`config.mk`:
```
export PLATFORM = asap7
export DESIGN_NAME = alu_seq_core
export DESIGN_NICKNAME = d
export VERILOG_FILES = /design/src/rtl/alu_seq_core.sv
export SDC_FILE = /design/constraint.sdc
export NUM_CORES = 1
export LEC_CHECK = 0
export BUFFER_PORTS_ARGS = -buffer_cell BUFx3_ASAP7_75t_R
export CORE_ASPECT_RATIO = 0.5
export CORE_MARGIN = 3
export CORE_UTILIZATION = 60
export CORNER = BC
export DETAILED_ROUTE_END_ITERATION = 10
export GPL_TIMING_DRIVEN = 0
export PLACE_DENSITY = 0.83
export SYNTH_ARGS = -nofsm -noshare
export SYNTH_HDL_FRONTEND = slang
export SYNTH_SLANG_ARGS = --single-unit
```
`constraint.sdc`:
```
# times in ps, capacitances in fF
create_clock -name clk -period 585 [get_ports clk]
set_clock_uncertainty 20 [all_clocks]
set_input_delay 117 -clock clk [delete_from_list [all_inputs] [get_ports clk]]
set_output_delay 117 -clock clk [all_outputs]
set_load 5 [all_outputs]
```
`src/rtl/alu_seq_core.sv`:
```
// Handshaked WIDTH-bit ALU with a persistent {SF,CF,ZF,OF} flag register and an
// iterative shifter that moves one bit per cycle before presenting its result.
module alu_seq_core #(
  parameter int WIDTH = 8
) (
  input  logic             clk,
  input  logic             rst_n,
  input  logic             in_valid,
  output logic             in_ready,
  input  logic [4:0]       op,
  input  logic [WIDTH-1:0] a,
  input  logic [WIDTH-1:0] b,
  output logic             out_valid,
  input  logic             out_ready,
  output logic [WIDTH-1:0] result,
  output logic [3:0]       flags
);
  localparam int M  = WIDTH - 1;
  localparam int CW = 6;
  localparam logic [CW-1:0]    N_MAX   = CW'(WIDTH);
  localparam logic [WIDTH-1:0] WIDTH_V = WIDTH'(WIDTH);

  localparam logic [4:0] OP_ADD   = 5'd1;
  localparam logic [4:0] OP_AND   = 5'd2;
  localparam logic [4:0] OP_SUB   = 5'd3;
  localparam logic [4:0] OP_OR    = 5'd4;
  localparam logic [4:0] OP_XOR   = 5'd5;
  localparam logic [4:0] OP_PASSB = 5'd6;
  localparam logic [4:0] OP_NOTA  = 5'd8;
  localparam logic [4:0] OP_SAR   = 5'd9;
  localparam logic [4:0] OP_SHR   = 5'd10;
  localparam logic [4:0] OP_SAL   = 5'd11;
  localparam logic [4:0] OP_SHL   = 5'd12;
  localparam logic [4:0] OP_ADC   = 5'd13;
  localparam logic [4:0] OP_SBB   = 5'd14;
  localparam logic [4:0] OP_INC   = 5'd15;
  localparam logic [4:0] OP_DEC   = 5'd16;
  localparam logic [4:0] OP_CMP   = 5'd20;

  typedef enum logic [1:0] {S_IDLE, S_SHIFT, S_HOLD} state_t;

  state_t           state_q, state_d;
  logic [WIDTH-1:0] work_q, work_d;
  logic [CW-1:0]    cnt_q, cnt_d;
  logic             shl_q, shl_d;
  logic             sar_q, sar_d;
  logic             amsb_q, amsb_d;
  logic [WIDTH-1:0] result_q, result_d;
  logic [3:0]       flags_q, flags_d;

  logic             cf_q;
  logic             accept;
  logic             is_shift;
  logic [CW-1:0]    n_amt;

  assign cf_q      = flags_q[2];
  assign in_ready  = (state_q == S_IDLE) || ((state_q == S_HOLD) && out_ready);
  assign accept    = in_valid && in_ready;
  assign out_valid = (state_q == S_HOLD);
  assign result    = result_q;
  assign flags     = flags_q;

  assign is_shift = (op == OP_SAR) || (op == OP_SHR) || (op == OP_SAL) || (op == OP_SHL);
  assign n_amt    = (b >= WIDTH_V) ? N_MAX : CW'(b);

  // Non-shift datapath; flag_v is the value SF/ZF are taken from (differs from R for CMP)
  logic [WIDTH:0]   arith;
  logic [WIDTH-1:0] alu_r;
  logic [WIDTH-1:0] flag_v;
  logic             alu_cf;
  logic             alu_of;
  logic             alu_wr;

  always_comb begin
    arith  = '0;
    alu_r  = '0;
    flag_v = '0;
    alu_cf = 1'b0;
    alu_of = 1'b0;
    alu_wr = 1'b0;
    case (op)
      OP_ADD, OP_ADC: begin
        arith  = {1'b0, a} + {1'b0, b} + {{WIDTH{1'b0}}, (op == OP_ADC) & cf_q};
        alu_r  = arith[M:0];
        flag_v = alu_r;
        alu_cf = arith[WIDTH];
        alu_of = (a[M] == b[M]) && (alu_r[M] != a[M]);
        alu_wr = 1'b1;
      end
      OP_SUB, OP_SBB, OP_CMP: begin
        arith  = {1'b0, a} - {1'b0, b} - {{WIDTH{1'b0}}, (op == OP_SBB) & cf_q};
        flag_v = arith[M:0];
        alu_r  = (op == OP_CMP) ? a : flag_v;
        alu_cf = arith[WIDTH];
        alu_of = (a[M] != b[M]) && (flag_v[M] != a[M]);
        alu_wr = 1'b1;
      end
      OP_INC: begin
        arith  = {1'b0, a} + {{WIDTH{1'b0}}, 1'b1};
        alu_r  = arith[M:0];
        flag_v = alu_r;
        alu_cf = arith[WIDTH];
        alu_of = (a == {1'b0, {M{1'b1}}});
        alu_wr = 1'b1;
      end
      OP_DEC: begin
        arith  = {1'b0, a} - {{WIDTH{1'b0}}, 1'b1};
        alu_r  = arith[M:0];
        flag_v = alu_r;
        alu_cf = arith[WIDTH];
        alu_of = (a == {1'b1, {M{1'b0}}});
        alu_wr = 1'b1;
      end
      OP_AND: begin
        alu_r  = a & b;
        flag_v = alu_r;
        alu_wr = 1'b1;
      end
      OP_OR: begin
        alu_r  = a | b;
        flag_v = alu_r;
        alu_wr = 1'b1;
      end
      OP_XOR: begin
        alu_r  = a ^ b;
        flag_v = alu_r;
        alu_wr = 1'b1;
      end
      OP_PASSB: alu_r = b;
      OP_NOTA:  alu_r = ~a;
      default:  alu_r = '0;
    endcase
  end

  // One shift step on the working register; out_bit is the bit leaving it
  logic [WIDTH-1:0] step;
  logic             out_bit;

  always_comb begin
    step    = '0;
    out_bit = 1'b0;
    if (shl_q) begin
      step    = {work_q[M-1:0], 1'b0};
      out_bit = work_q[M];
    end else begin
      step    = {sar_q & work_q[M], work_q[M:1]};
      out_bit = work_q[0];
    end
  end

  always_comb begin
    state_d  = state_q;
    work_d   = work_q;
    cnt_d    = cnt_q;
    shl_d    = shl_q;
    sar_d    = sar_q;
    amsb_d   = amsb_q;
    result_d = result_q;
    flags_d  = flags_q;
    case (state_q)
      S_IDLE, S_HOLD: begin
        if ((state_q == S_HOLD) && out_ready && !in_valid) begin
          state_d = S_IDLE;
        end
        if (accept) begin
          if (is_shift && (n_amt != '0)) begin
            state_d = S_SHIFT;
            work_d  = a;
            cnt_d   = n_amt;
            shl_d   = (op == OP_SAL) || (op == OP_SHL);
            sar_d   = (op == OP_SAR);
            amsb_d  = a[M];
          end else if (is_shift) begin
            state_d  = S_HOLD;
            result_d = a;
            flags_d  = {a[M], 1'b0, (a == '0), 1'b0};
          end else begin
            state_d  = S_HOLD;
            result_d = alu_r;
            if (alu_wr) begin
              flags_d = {flag_v[M], alu_cf, (flag_v == '0), alu_of};
            end
          end
        end
      end
      S_SHIFT: begin
        work_d = step;
        cnt_d  = cnt_q - 1'b1;
        if (cnt_q == {{(CW-1){1'b0}}, 1'b1}) begin
          state_d  = S_HOLD;
          result_d = step;
          flags_d  = {step[M], out_bit, (step == '0), (step[M] != amsb_q)};
        end
      end
      default: state_d = S_IDLE;
    endcase
  end

  always_ff @(posedge clk or negedge rst_n) begin
    if (!rst_n) begin
      state_q  <= S_IDLE;
      work_q   <= '0;
      cnt_q    <= '0;
      shl_q    <= 1'b0;
      sar_q    <= 1'b0;
      amsb_q   <= 1'b0;
      result_q <= '0;
      flags_q  <= '0;
    end else begin
      state_q  <= state_d;
      work_q   <= work_d;
      cnt_q    <= cnt_d;
      shl_q    <= shl_d;
      sar_q    <= sar_d;
      amsb_q   <= amsb_d;
      result_q <= result_d;
      flags_q  <= flags_d;
    end
  end

endmodule

```
### Yosys cells after proc, flatten, opt, wreduce, memory -nomap -nowiden

Cells that the tools add are included.

| storage, ports and cells | value |
|---|---|
| register bits | 31 |
| bits of input ports | 25 |
| output and inout bits | 14 |

| cells by class | value |
|---|---|
| add/subtract/negate cells | 7 |
| order comparisons | 1 |
| equal/unequal tests | 32 |
| multiplexer cells | 31 |
| bitwise operators | 7 |
| reduce and logical (&&, ||, !) cells | 27 |

Operators by type and width:

| kind | count |
|---|---|
| one-hot mux 8 bit (9 select lines) | 1 |
| two-way mux 8 bit | 8 |
| one-hot mux 8 bit (7 select lines) | 1 |
| == test 5 x 4 -> 1 bit (second input constant) | 8 |
| one-hot mux 8 bit (2 select lines) | 2 |
| zero test 8 bit | 3 |
| two-way mux 4 bit | 5 |
| two-way mux 6 bit | 3 |
| == test 5 x 3 -> 1 bit (second input constant) | 3 |
| one-hot mux 6 bit (2 select lines) | 1 |
| == test 5 x 2 -> 1 bit (second input constant) | 2 |
| == test 5 bit (second input constant) | 2 |
| OR reduction 10 bit | 1 |
| adder 8 x 1 -> 9 bit (second input constant) | 1 |
| adder 8 x 8 -> 9 bit | 1 |
| adder 9 x 1 -> 9 bit | 1 |
| subtractor 8 x 1 -> 9 bit (second input constant) | 1 |
| subtractor 8 x 8 -> 9 bit | 1 |
| subtractor 9 x 1 -> 9 bit | 1 |
| bitwise AND 8 bit | 1 |
| == test 8 x 7 -> 1 bit (second input constant) | 1 |
| == test 8 bit (second input constant) | 1 |
| greater-or-equal comparator 8 x 4 -> 1 bit (second input constant) | 1 |
| two-way mux 2 bit | 4 |
| 29 further kinds | 51 |

### Logic depth before layout (Yosys ltp)

Gate-level depths: netlist of the first run.

| depth | value |
|---|---|
| word-level depth | 11 |
| gate-level depth with buffers | 16 |
| mapped depth without buffers | 15 |

### Least setup slack after synthesis of the first run

No wires, ideal clock.

| timing | value |
|---|---|
| path type | input-to-reg |
| start point | input port op[4] |
| end point | register flags_q[1] (netlist: flags[1]) |
| setup time | 14.8 ps |
| arrival | 427.6 ps |
| data required time | 550.2 ps |
| setup slack | 122.6 ps |
| stages | 16 |
| buffers on the path | 1 |
| cells stage by stage | BUFx3 -> INVx2 -> AND3x1 -> AND4x1 -> FAx1 -> MAJx2 -> INVx1 -> MAJx2 -> FAx1 -> MAJx2 -> MAJx2 -> XNOR2x2 -> OA211x2 -> OA211x2 -> AND4x1 -> AO32x2 |

| between the ends | value |
|---|---|
| longest elaborated chain between the ends | 10 |
| elaborated cells on any way between the ends | 36 |
| classes of those cells | add/sub (2); eq/ne (16); mux (7); bitwise (2); reduce/logical (9) |

RTL lines:

| item | RTL line | RTL |
|---|---|---|
| start: declaration | 10 | `input logic [4:0] op,` |
| == test 5 x 4 -> 1 bit | - |  |
| bitwise AND 1 bit, on equally long branches | 91, 83 |  |
| subtractor 9 x 1 -> 9 bit / adder 9 x 1 -> 9 bit (equally long branches) | 91, 83 |  |
| one-hot mux 8 bit (7 select lines) | 81 | `case (op)` |
| zero test 8 bit | 181 | `flags_d = {flag_v[M], alu_cf, (flag_v == '0), alu_of};` |
| two-way mux 4 bit | 180 | `if (alu_wr) begin` |
| two-way mux 4 bit | 173 | `end else if (is_shift) begin` |
| two-way mux 4 bit | 166 | `if (is_shift && (n_amt != '0)) begin` |
| two-way mux 4 bit | 165 | `if (accept) begin` |
| one-hot mux 4 bit (2 select lines) | 160 | `case (state_q)` |
| end signal: assignment | 217 | `flags_q <= flags_d;` |
| end: declaration | 49 | `logic [3:0] flags_q, flags_d;` |

Parallel ways exist; a longest one is shown, timed or not. The select of a mux whose other input is x is not followed.
A chain may end at the register's enable or synchronous reset.

### Worst setup path after layout of the first run

| timing | value |
|---|---|
| start point | input port op[1] |
| end point | register flags_q[1] (netlist: flags[1]) |

The elaborated chain is that of the path after synthesis.

==> reports/results.txt, run 1 <==
The run finished with clean final reports. Counting distinct cell types in the post-synthesis netlist gives 43. The design draws 0.0004727 W. The setup path with the least slack is of type primary input to register.

For the arrival time of data at the critical path endpoint, the log shows 456 ps. The largest total area in the synthesized netlist belongs to DFFASRHQNx1. After the flow finishes, the layout carries non-filler instances totaling 603. The tree built by TritonCTS fans out to 31 sinks. The count of warnings emitted by yosys is 1, and the area growth from synthesis to final layout is 11.15%. The count of buffers added on input and output ports is 31.

The count of nets left with antenna violations once routing finished came out at 0. In the routed layout, each cell is associated on average with a via count of 8.264. The tools report the count of buffers added by post-CTS timing repair for setup as 0. The initial utilization of the core area, before any placement, comes to 63.99%.

The wire-length estimate of the detail-placed layout is 1.159 mm. The slowest stage of the critical path is the AND4x1 cell. The filler cells instantiated in the layout total 520. The root buffer cell is BUFx4. The final route contains 4983 vias. The tools report the cell total after placement as 596.

Among all flip-flop cells after synthesis, the most frequent one is DFFASRHQNx1. Derived from the worst setup path, the maximum achievable clock frequency is 2.227 GHz. Number of buffer and inverter stages on the critical path: 4. The signal on the critical path passes through BUFx3 -> BUFx2 -> INVx1 -> AND4x1 -> FAx1 -> MAJx2 -> INVx1 -> MAJx2 -> FAx1 -> MAJx2 -> MAJx2 -> XNOR2x2 -> OA211x2 -> OA211x2 -> AND4x1 -> AO32x2. By instance count, the cell type seen most on the critical path is MAJx2.

Sequential elements use 20.66% of the synthesized area. The logs give 41 ps for the latest clock arrival within the worst-skew pair and 63.22 sq um for the total non-filler cell area in the finished layout. The count of final hold-check violations came out at 0. For this design the ratio of total power to cell area is 7477 nW/um^2. The die covers 254.7 sq um. The total detailed-routing wirelength was 1.439 mm. IR analysis of the VDD net gives a maximum drop of 2.267 mV. The async set or reset register ratio after synthesis came out at 100.0%.

Sorting the synthesized cells by area gives the leading types as DFFASRHQNx1 (21%), AO21x1 (7.1%), XNOR2x2 (6.2%), AO221x1 (5.6%), NAND2x1 (5.5%). The slew at the pin closest to its max-slew limit came out at 83.35 ps. After detailed routing, the average wire length per cell comes to 2.386 um.

The tools report the TritonCTS buffer count as 5. The gate count after technology mapping was 487. The end-of-flow core utilization came out at 71.13%. The antenna diode instance count was 0. The mapped netlist covers 56.88 sq um. Setup total negative slack on the finished layout was measured at 0 ps.

The top cell type's share of synthesized area was 20.66%. In the final layout, the share of cells above drive strength 1 is 31.89%. After clock tree synthesis, the flow added hold-fix buffers numbering 0. The largest fanout on the critical path is 10. The logs give 0 for the number of maximum-capacitance violations and 592 ps for the required time of the worst setup path. The M2 wire length was 510 um; the top-level port count was 39. The worst path in the final design needs a cycle of 449.1 ps, including I/O delays and setup. The CTS clock-pin slew for the worst setup and hold paths came out at 15 ps. Detailed routing placed a total of 613 um of wire on M3.

For this run the aggregate overflow at the end of global routing stands at 0. The H-tree generated during clock tree synthesis spans 2 levels. The pin count of the biggest net entering global routing came out at 32.

On the critical path the largest part of the delay comes from adder cells. The run gives 62.30 sq um as the area after detailed placement. The worst setup path is captured at a register. The DRC violation count after routing was 0; the final period utilization was 76.77%. The worst setup path is launched from a primary input.

Across every metal layer, demand over resource in global routing totals 6.477%. Setup violations remaining at the end of the flow were counted as 0. In this run the deepest clock path goes through 2 buffers. The highest cell delay on the worst timing path was 29 ps. The most frequent cell after synthesis is INVx1. TritonCTS built the clock tree.

The max-slew violation count was 0. The run gives 73.95% as the tightest slew margin relative to the limit. The count of state elements after synthesis is 31. The tightest min-delay check is of the register to register type. For the via count of the first global-routing pass, the log shows 4260.

The net count of the finished layout was 585; the wire length of the first global-routing pass was 2.183 mm. The tools report the detailed-router iteration count before antenna repair as 6. The sum of M4 wire segment lengths after detailed routing was 261 um; the total of cells resized after clock tree synthesis was 0.

The die height came out at 12.89 um. Setup repair after global routing left no endpoint under its margin. Measured along the x axis, the die boundary spans 19.77 um.

In this run the mean area of a mapped cell was 0.1168 sq um. For the weighted congestion reported at the end of routability-driven placement, the log shows 0.5982. The initial detailed-routing violation count came out at 248.

By count the netlist is led by INVx1 (66), AO21x1 (46), NAND2x1 (36), DFFASRHQNx1 (31), BUFx2 (29). The floorplan has 24 rows. The leakage power summed over all cells was 37.68 nW.

The core region is 88.88 sq um.
[where the power goes]
group / internal, W / switching, W
Sequential: 0.000116 / 0.0000292
Combinational: 0.000128 / 0.000134
Clock: 0.0000395 / 0.0000264
Total: 0.000283 / 0.000190
[layer usage]
metal  up-vias  GRT usage, %  share of wire, %
M1        1838             -                 -
M2        2657         16.36                35
M3         457         11.28                43
M4          31         1.943                18
M5           0         1.829               3.8
M6           0             0                 0
M7           -             0                 0
[stage by stage]
stage | setup WS (ps) | hold WS (ps)
final | 135.9 | 19.51
after global routing | 129.9 | 20.85
after CTS | 140.5 | 19.40
after detailed placement | 99.61 | 19.10
after global placement | 99.97 | 18.62
after floorplan | 122.6 | 17.30
[final timing paths]
check	slack (ps)	depth (start not counted)	end	start
min	20	1	flags[3]	flags[3]
min in group asynchronous	63	1	result[5]	rst_n
max reg2reg	211	14	flags[1]	flags[2]
max in group asynchronous	465	1	result[2]	rst_n
min reg2reg	20	1	flags[3]	flags[3]
max	136	16	flags[1]	op[1]
[state kept, by name, indices dropped and copies added, names as in the netlist]
name and flops:
cnt_q 6, flags 4, sar_q 1, state_q 2, work_q 8, shl_q 1
amsb_q 1, result 8
[cell usage in the layout, fill, tap and decap left out, types with 5 or more instances in the layout]
cell | Yosys | final
OR2x2 | 6 | 6
BUFx4 | 0 | 5
OA211x2 | 12 | 12
OAI21x1 | 8 | 8
AND2x2 | 15 | 15
NAND3x1 | 5 | 5
DFFASRHQNx1 | 31 | 31
NOR2x1 | 28 | 28
TIEHIx1 | 1 | 31
AND4x1 | 19 | 19
MAJx2 | 11 | 11
BUFx2 | 29 | 29
NAND2x1 | 36 | 36
OR3x1 | 13 | 13
OAI22x1 | 7 | 7
AO32x1 | 7 | 7
OR5x1 | 5 | 5
OR4x1 | 9 | 9
AO21x1 | 46 | 46
INVx1 | 66 | 66
BUFx3 | 4 | 35
AO221x1 | 22 | 22
OA21x2 | 19 | 19
XOR2x2 | 6 | 6
AND3x1 | 24 | 24
FAx1 | 5 | 5
XNOR2x2 | 22 | 22
[cells by family after synthesis]
kind of cell,after synthesis,share of synthesized area (%)
XOR/XNOR,28,7.895
buffers and inverters,103,10.13
flip-flops,31,20.66
AND/OR/NAND/NOR,166,27.58
other,1,0.07690
adder cells (fa/ha/maj),16,4.332
AO/OA/AOI/OAI,142,29.33
[final cells by class]
| cell class | count | area [sq um] | share of cell area, % |
|---|---|---|---|
| plain buffers | 35 | 2.756 | 4.359 |
| clock buffers | 7 | 0.9185 | 1.453 |
| inverters | 68 | 3.003 | 4.751 |
| multi-input cells | 352 | 39.32 | 62.20 |
| flip-flops and latches | 31 | 11.75 | 18.59 |
| well taps | 48 | 1.400 | 2.214 |
| tie cells | 31 | 1.356 | 2.145 |
| repair buffers | 31 | 2.712 | 4.290 |
Power figures use the tool's default switching activity.
==> run 2: changes to the inputs <==
- clock period: 585 -> 430 ps (I/O delays scaled with it)
==> reports/results.txt, run 2 (synthesis gave the netlist of run 1 again) <==
The final cell count without fillers is 604. The library cells used most frequently in the layout, excluding fill and tap cells, are INVx1 (66), AO21x1 (46), NAND2x1 (36). STA classifies the critical path endpoint as a register.

Counting I/O delays and the setup requirement, the final critical path takes 418.4 ps. The analysis attributes to cell leakage a power of 37.69 nW. The total internal power is 0.0003830 W. In this run, the number of DRC markers left after iteration 0 of detailed routing was 146.

TritonCTS built the clock tree. Buffers added to address setup during post-CTS repair amount to 0. The number of hold buffers added after CTS was 0.

Across every metal layer, demand over resource in global routing totals 6.587%. In this run, CTS created clock tree buffers numbering 5. The worst register-to-register path has a depth of 14. The number of antenna diodes in the final layout is 0. Clock-pin slew was measured on the worst setup and hold paths at 15 ps. The slew at the pin closest to its max-slew limit is 85.07 ps, and the total detailed-routing wirelength is 1.432 mm. During placement, the flow inserted port buffers numbering 31. For the site row count, the log shows 24. Derived from the worst setup path, the maximum achievable clock frequency is 2.390 GHz. The latest clock arrival within the worst-skew pair is 40 ps, and the wire length of the first global-routing pass is 2.195 mm. For this configuration, the core starts out at a cell density of 63.99%. The number of setup violations in the final report is 0, and the horizontal die dimension is 19.77 um. The logs give 73.42% for the tightest slew margin relative to the limit and 30.8% for the sequential share of power. The startpoint kind of the worst setup timing path is a primary input.

The M2 wire length is 495 um, and the detailed-router iteration count before antenna repair is 4. The net count of the finished layout came out at 585. In the routed design, unresolved DRC markers number 0. For flop-to-flop paths, the worst setup slack is 54 ps. For the M3 routed wirelength, the log shows 615 um. The proportion of power drawn by the clock network came out at 13.6%. The run finished with clean final reports. In the detailed route, the total length drawn on M4 is 277 um.

The core region is 88.88 sq um. In this run, placement finished with an instance count of 596. The endpoint of the most critical register-to-register path was flags[1].

Once layout is complete, the utilization of the core stands at 71.18%. The share of post-route cells with drive strength above 1 was 32.01%. The clock passes through at most 2 buffers. Data on the critical path is required at its endpoint by 437 ps. The critical path is of the primary input to register type. The logs give 0 for the total of cells resized after clock tree synthesis and 0.5933 for the weighted congestion reported at the end of routability-driven placement.

In this run the power spent charging and discharging nets is 0.0002585 W. In this run the remaining antenna-violating nets after routing total 0. The area growth from synthesis to final layout was 11.23%; the arrival time of data at the critical path endpoint was 425 ps.

The via count is 5034. Via count of the first global-routing pass: 4279. VDD sags by at most 2.589 mV. In this run the worst setup path begins at op[1]. The power density of the placed cells is 10140 nW/um^2, and the pin count of the biggest net entering global routing is 32.

Dividing the detail-routed via count by the number of cells gives 8.334. Dividing the detail-routed wire length by the instance count gives 2.371 um. Max-cap violations in this run came to 0.

The area of the die was 254.7 sq um; the max-slew violation count was 0. The clock tree synthesis step divided the H-tree into 2 levels. The switching power as a share of total power was 40.29%. The top-level port count was 39. The number of inserted filler cells in the final layout is 551, and the final period utilization is 97.30%.

The total overflow left after global routing is 0. Setup repair after global routing left no endpoint under its margin. Of all nets on the critical path, the largest fanout is 10. Worst flop-to-flop path startpoint: flags[2]. The path class of the tightest hold or removal check is register to register.

Clock tree synthesis found a total of 31 sinks. The leading cell type in the layout, fill and taps excluded is INVx1. Detailed placement ended at an HPWL of 1.162 mm. The count of final hold-check violations is 0, and the die height is 12.89 um. The tree is rooted in a BUFx4. The logic gate share of total power was 55.7%. Last element of the critical path: flags[1].
[run 2: cell count changes in the layout (fill, tap and decap cells not counted)]
cell	previous run	this run
BUFx12	1	0
INVx2	2	1
BUFx8	1	2
BUFx2	29	30
INVx4	0	1
[run 2: how the worst min path moves through the flow]
stage / slack (ps) / start / cells past startpoint / end
4_1_cts: 19 / flags[3] / 1 / flags[3]
5_1_grt: 21 / flags[3] / 1 / flags[3]
6_report: 20 / flags[3] / 1 / flags[3]
3_5_place_dp: 19 / flags[3] / 1 / flags[3]
3_3_place_gp: 19 / flags[3] / 1 / flags[3]
2_1_floorplan: 17 / flags[3] / 1 / flags[3]
[run 2: layer usage]
layer / share of wire, % / global-route usage [%] / up-vias
M7: 0 / 0 / -
M6: 0 / 0 / 0
M5: 3.0 / 1.654 / 0
M4: 19 / 2.356 / 33
M3: 43 / 11.55 / 490
M2: 35 / 16.39 / 2672
M1: - / - / 1839
[run 2: cell type report]
type	count	area, sq um	share of cell area, %
Timing Repair Buffer	31	2.712	4.287
Sequential cell	31	11.75	18.58
Buffer	35	2.756	4.356
Clock buffer	8	0.9331	1.475
Inverter	68	3.033	4.794
Tie cell	31	1.356	2.143
Multi-Input combinational cell	352	39.32	62.16
Tap cell	48	1.400	2.212
[run 2: power groups by stage]
stage	logic (W)	registers (W)	clock network, W
floorplan	0.000292	0.000194	0
global placement	0.000353	0.000199	0
detailed placement	0.000356	0.000199	0
CTS	0.000357	0.000197	0.0000873
global route	0.000372	0.000200	0.0000905
finish	0.000357	0.000197	0.0000871
[run 2: through the flow]
step                      setup WS (ps)  hold WS [ps]   power, W  area [sq um]  setup TNS, ps
final                             11.63         19.81  0.0006415         63.26              0
after global routing              3.311         20.55  0.0006623         63.26              0
after CTS                         13.30         19.39  0.0006413         63.26              0
after detailed placement         -28.21         19.11  0.0005556         62.33         -43.91
after global placement           -25.98         18.66  0.0005513         62.33         -39.02
after floorplan                 0.04766         17.30  0.0004860         58.22              0
[run 2: worst max-delay path, stage by stage]
cell     delay (ps)
BUFx3            14
BUFx2            23
INVx1            21
AND4x1           30
FAx1             22
MAJx2            27
INVx1             8
MAJx2            20
FAx1             21
MAJx2            26
MAJx2            20
XNOR2x2          22
OA211x2          22
OA211x2          20
AND4x1           21
AO32x2           20
==> run 3: changes to the inputs <==
- CORE_ASPECT_RATIO: 0.5 -> not set
==> reports/results.txt, run 3 (synthesis gave the netlist of run 1 again) <==
The run gives 0 as the max-slew violation count. The tools report the antenna diode instance count as 0. Most used routing layer: M2. The net count of the finished layout was 585; the depth of the most critical reg-to-reg path was 14. The run gives 39.32 sq um as the total area of multi-input combinational cells. Across the whole layout, storage elements account for 11.75 sq um. Per report_power, the combinational group accounts for 58.8% of the total.

Global routing consumed, on the M4 layer, 1.220% of the routing resources. In the post-route analysis, the smallest setup slack over all paths is 12.44 ps. The routed design has 1.405 mm of wire. The tools report the number of H-tree levels as 2. The tools report the site row count as 35. DRC violation count after routing: 0. The logs give 62.27% for the starting utilization of the core area and 6.563% for the global-route total usage across every layer. For the pin count of the biggest net entering global routing, the log shows 32.

The area of the core is 91.34 sq um. The number of inserted filler cells in the final layout was 548. The run finished with clean final reports. Registers are responsible for 32.5% of the overall power. The first routing iteration left 182 violations.

Leaving out fill and tap cells, the most frequent cell in the layout is INVx1. The worst register-to-register path has a setup slack of 54 ps. In this run the remaining antenna-violating nets after routing total 0. Based on the critical path, the design can be clocked at up to 2.395 GHz. Setup violations remaining at the end of the flow were counted as 0.

The count of cells in the finished layout, fillers not included, comes to 624. For this design the static power due to leakage is 37.22 nW. At the pin with the least slew margin, the transition time is 86.52 ps. In this run the most critical hold path is launched from result[5]. After detailed placement, the design holds a cell count of 618.

Before antenna repair, the detailed router went through 4 iterations. Dividing the detail-routed wire length by the instance count gives 2.252 um. The switching power as a share of total power is 42.29%, and the area growth from synthesis to final layout is 11.48%.

Clock tree synthesis found a total of 31 sinks. Once detailed placement completed, the half-perimeter wirelength came to 1.154 mm. Data on the critical path is required at its endpoint by 433 ps. The path class of the tightest hold or removal check is register to register. The depth of the worst hold-timing path is 1. No sink is reached through more buffers than the 2 on the longest clock path.

The total congestion overflow was 0; the latest clock arrival within the worst-skew pair was 36 ps. Measured against its own limit, the worst slew margin works out to 72.96%. Setup repair after global routing left no endpoint under its margin. The endpoint identified for the worst register-to-register timing path is flags[1]. After detailed placement, the total cell area comes to 62.97 sq um.

The finished cells cover 63.41 sq um. After layout, the minimum clock period comes to 417.6 ps. Global routing used 14.31% of the available M2 tracks.

The count of buffers added by post-CTS timing repair for setup is 0. In this run the count of I/O pins placed on the die edge is 39. The count of final hold-check violations was 0; the die height was 15.74 um.

The tools report the destination of the worst hold path as result[5]. Port buffering added 31 buffers. Via count of the first global-routing pass: 4350.

Internal power comes to 0.0003496 W. The post-layout total power is 0.0006058 W, and the final period utilization is 97.11%. After clock tree synthesis, the flow added hold-fix buffers numbering 0. In the layout the commonest cells are INVx1 (66), AO21x1 (46), NAND2x1 (36). For this run, global-route usage on M3 was measured as 14.17%. TritonCTS built the clock tree.

Of the cells placed in the final design, the portion with a size suffix greater than 1 is 31.77%. Gates resized during post-CTS repair numbered 0. The number of maximum-capacitance violations is 0, and the power density of the placed cells is 9554 nW/um^2. For this block, the via count after detailed routing is 4913. Of the total power, the clock network draws 8.7%. The arrival time of data at the critical path endpoint is 421 ps, and the maximum ir drop on the vdd rail is 4.331 mV. In this run, CTS created clock tree buffers numbering 5. The area of the die is 247.6 sq um.

The worst register-to-register path begins at flags[2]. The average vias per placed instance was 7.873. The critical path endpoint category is a register. The startpoint kind of the worst setup timing path was a primary input. From left edge to right edge, the die measures 15.74 um.

The cell sitting at the root of the clock tree is a BUFx2. In this run the power spent charging and discharging nets is 0.0002562 W. Start-to-end type of the worst setup path: primary input to register.

The wire length of the first global-routing pass was 2.191 mm; the CTS clock-pin slew for the worst setup and hold paths was 19 ps. The weighted congestion reported at the end of routability-driven placement is 0.5972, and the end-of-flow core utilization is 69.42%. The largest fanout on the critical path was 10; the worst-case setup slack after placement was -23.03 ps.
run 3: cell types whose count changed in the layout (fill, tap and decap cells not counted), sizes merged:
cell	delta
BUF	-2
run 3: layer usage:
metal	wire length, um	vias up
M5	50	0
M1	-	1837
M6	0	0
M4	163	34
M2	470	2653
M3	720	389
M7	0	-
run 3: worst max-delay path, stage by stage:
cell and delay (ps):
BUFx3 13, BUFx2 24, AND3x1 22, AND4x1 28, FAx1 22, MAJx2 27, INVx1 8, MAJx2 19
FAx1 20, MAJx2 25, MAJx2 20, XNOR2x2 22, OA211x2 21, OA211x2 20, AND4x1 21, AO32x2 20
run 3: power by group through the flow:
stage / Sequential (W) / Clock (W) / Combinational (W)
final: 0.000197 / 0.0000525 / 0.000356
after global routing: 0.000200 / 0.0000552 / 0.000370
after CTS: 0.000197 / 0.0000520 / 0.000356
after detailed placement: 0.000199 / 0 / 0.000356
after global placement: 0.000199 / 0 / 0.000351
after floorplan: 0.000194 / 0 / 0.000292
run 3: per-stage QoR:
step | TNS [ps] | hold WS (ps)
6_report | 0 | 18.42
5_1_grt | 0 | 19.24
4_1_cts | 0 | 18.84
3_5_place_dp | -32.83 | 18.83
3_3_place_gp | -30.61 | 18.58
2_1_floorplan | 0 | 17.30
run 3: cell type report:
class / count / share of cell area, %
inverters: 68 / 4.783
well taps: 70 / 3.219
plain buffers: 35 / 4.346
repair buffers: 31 / 4.277
tie cells: 31 / 2.138
clock buffers: 6 / 0.6898
multi-input cells: 352 / 62.01
flip-flops and latches: 31 / 18.53
run 3: worst max path at each step:
stage / startpoint / end / slack [ps] / cells after the start
3_3_place_gp: op[2] / flags[1] / -23 / 16
2_1_floorplan: op[4] / flags[1] / 0.05 / 16
5_1_grt: op[2] / flags[1] / 9 / 16
6_report: op[2] / flags[1] / 12 / 16
4_1_cts: op[2] / flags[1] / 15 / 16
3_5_place_dp: op[2] / flags[1] / -23 / 16
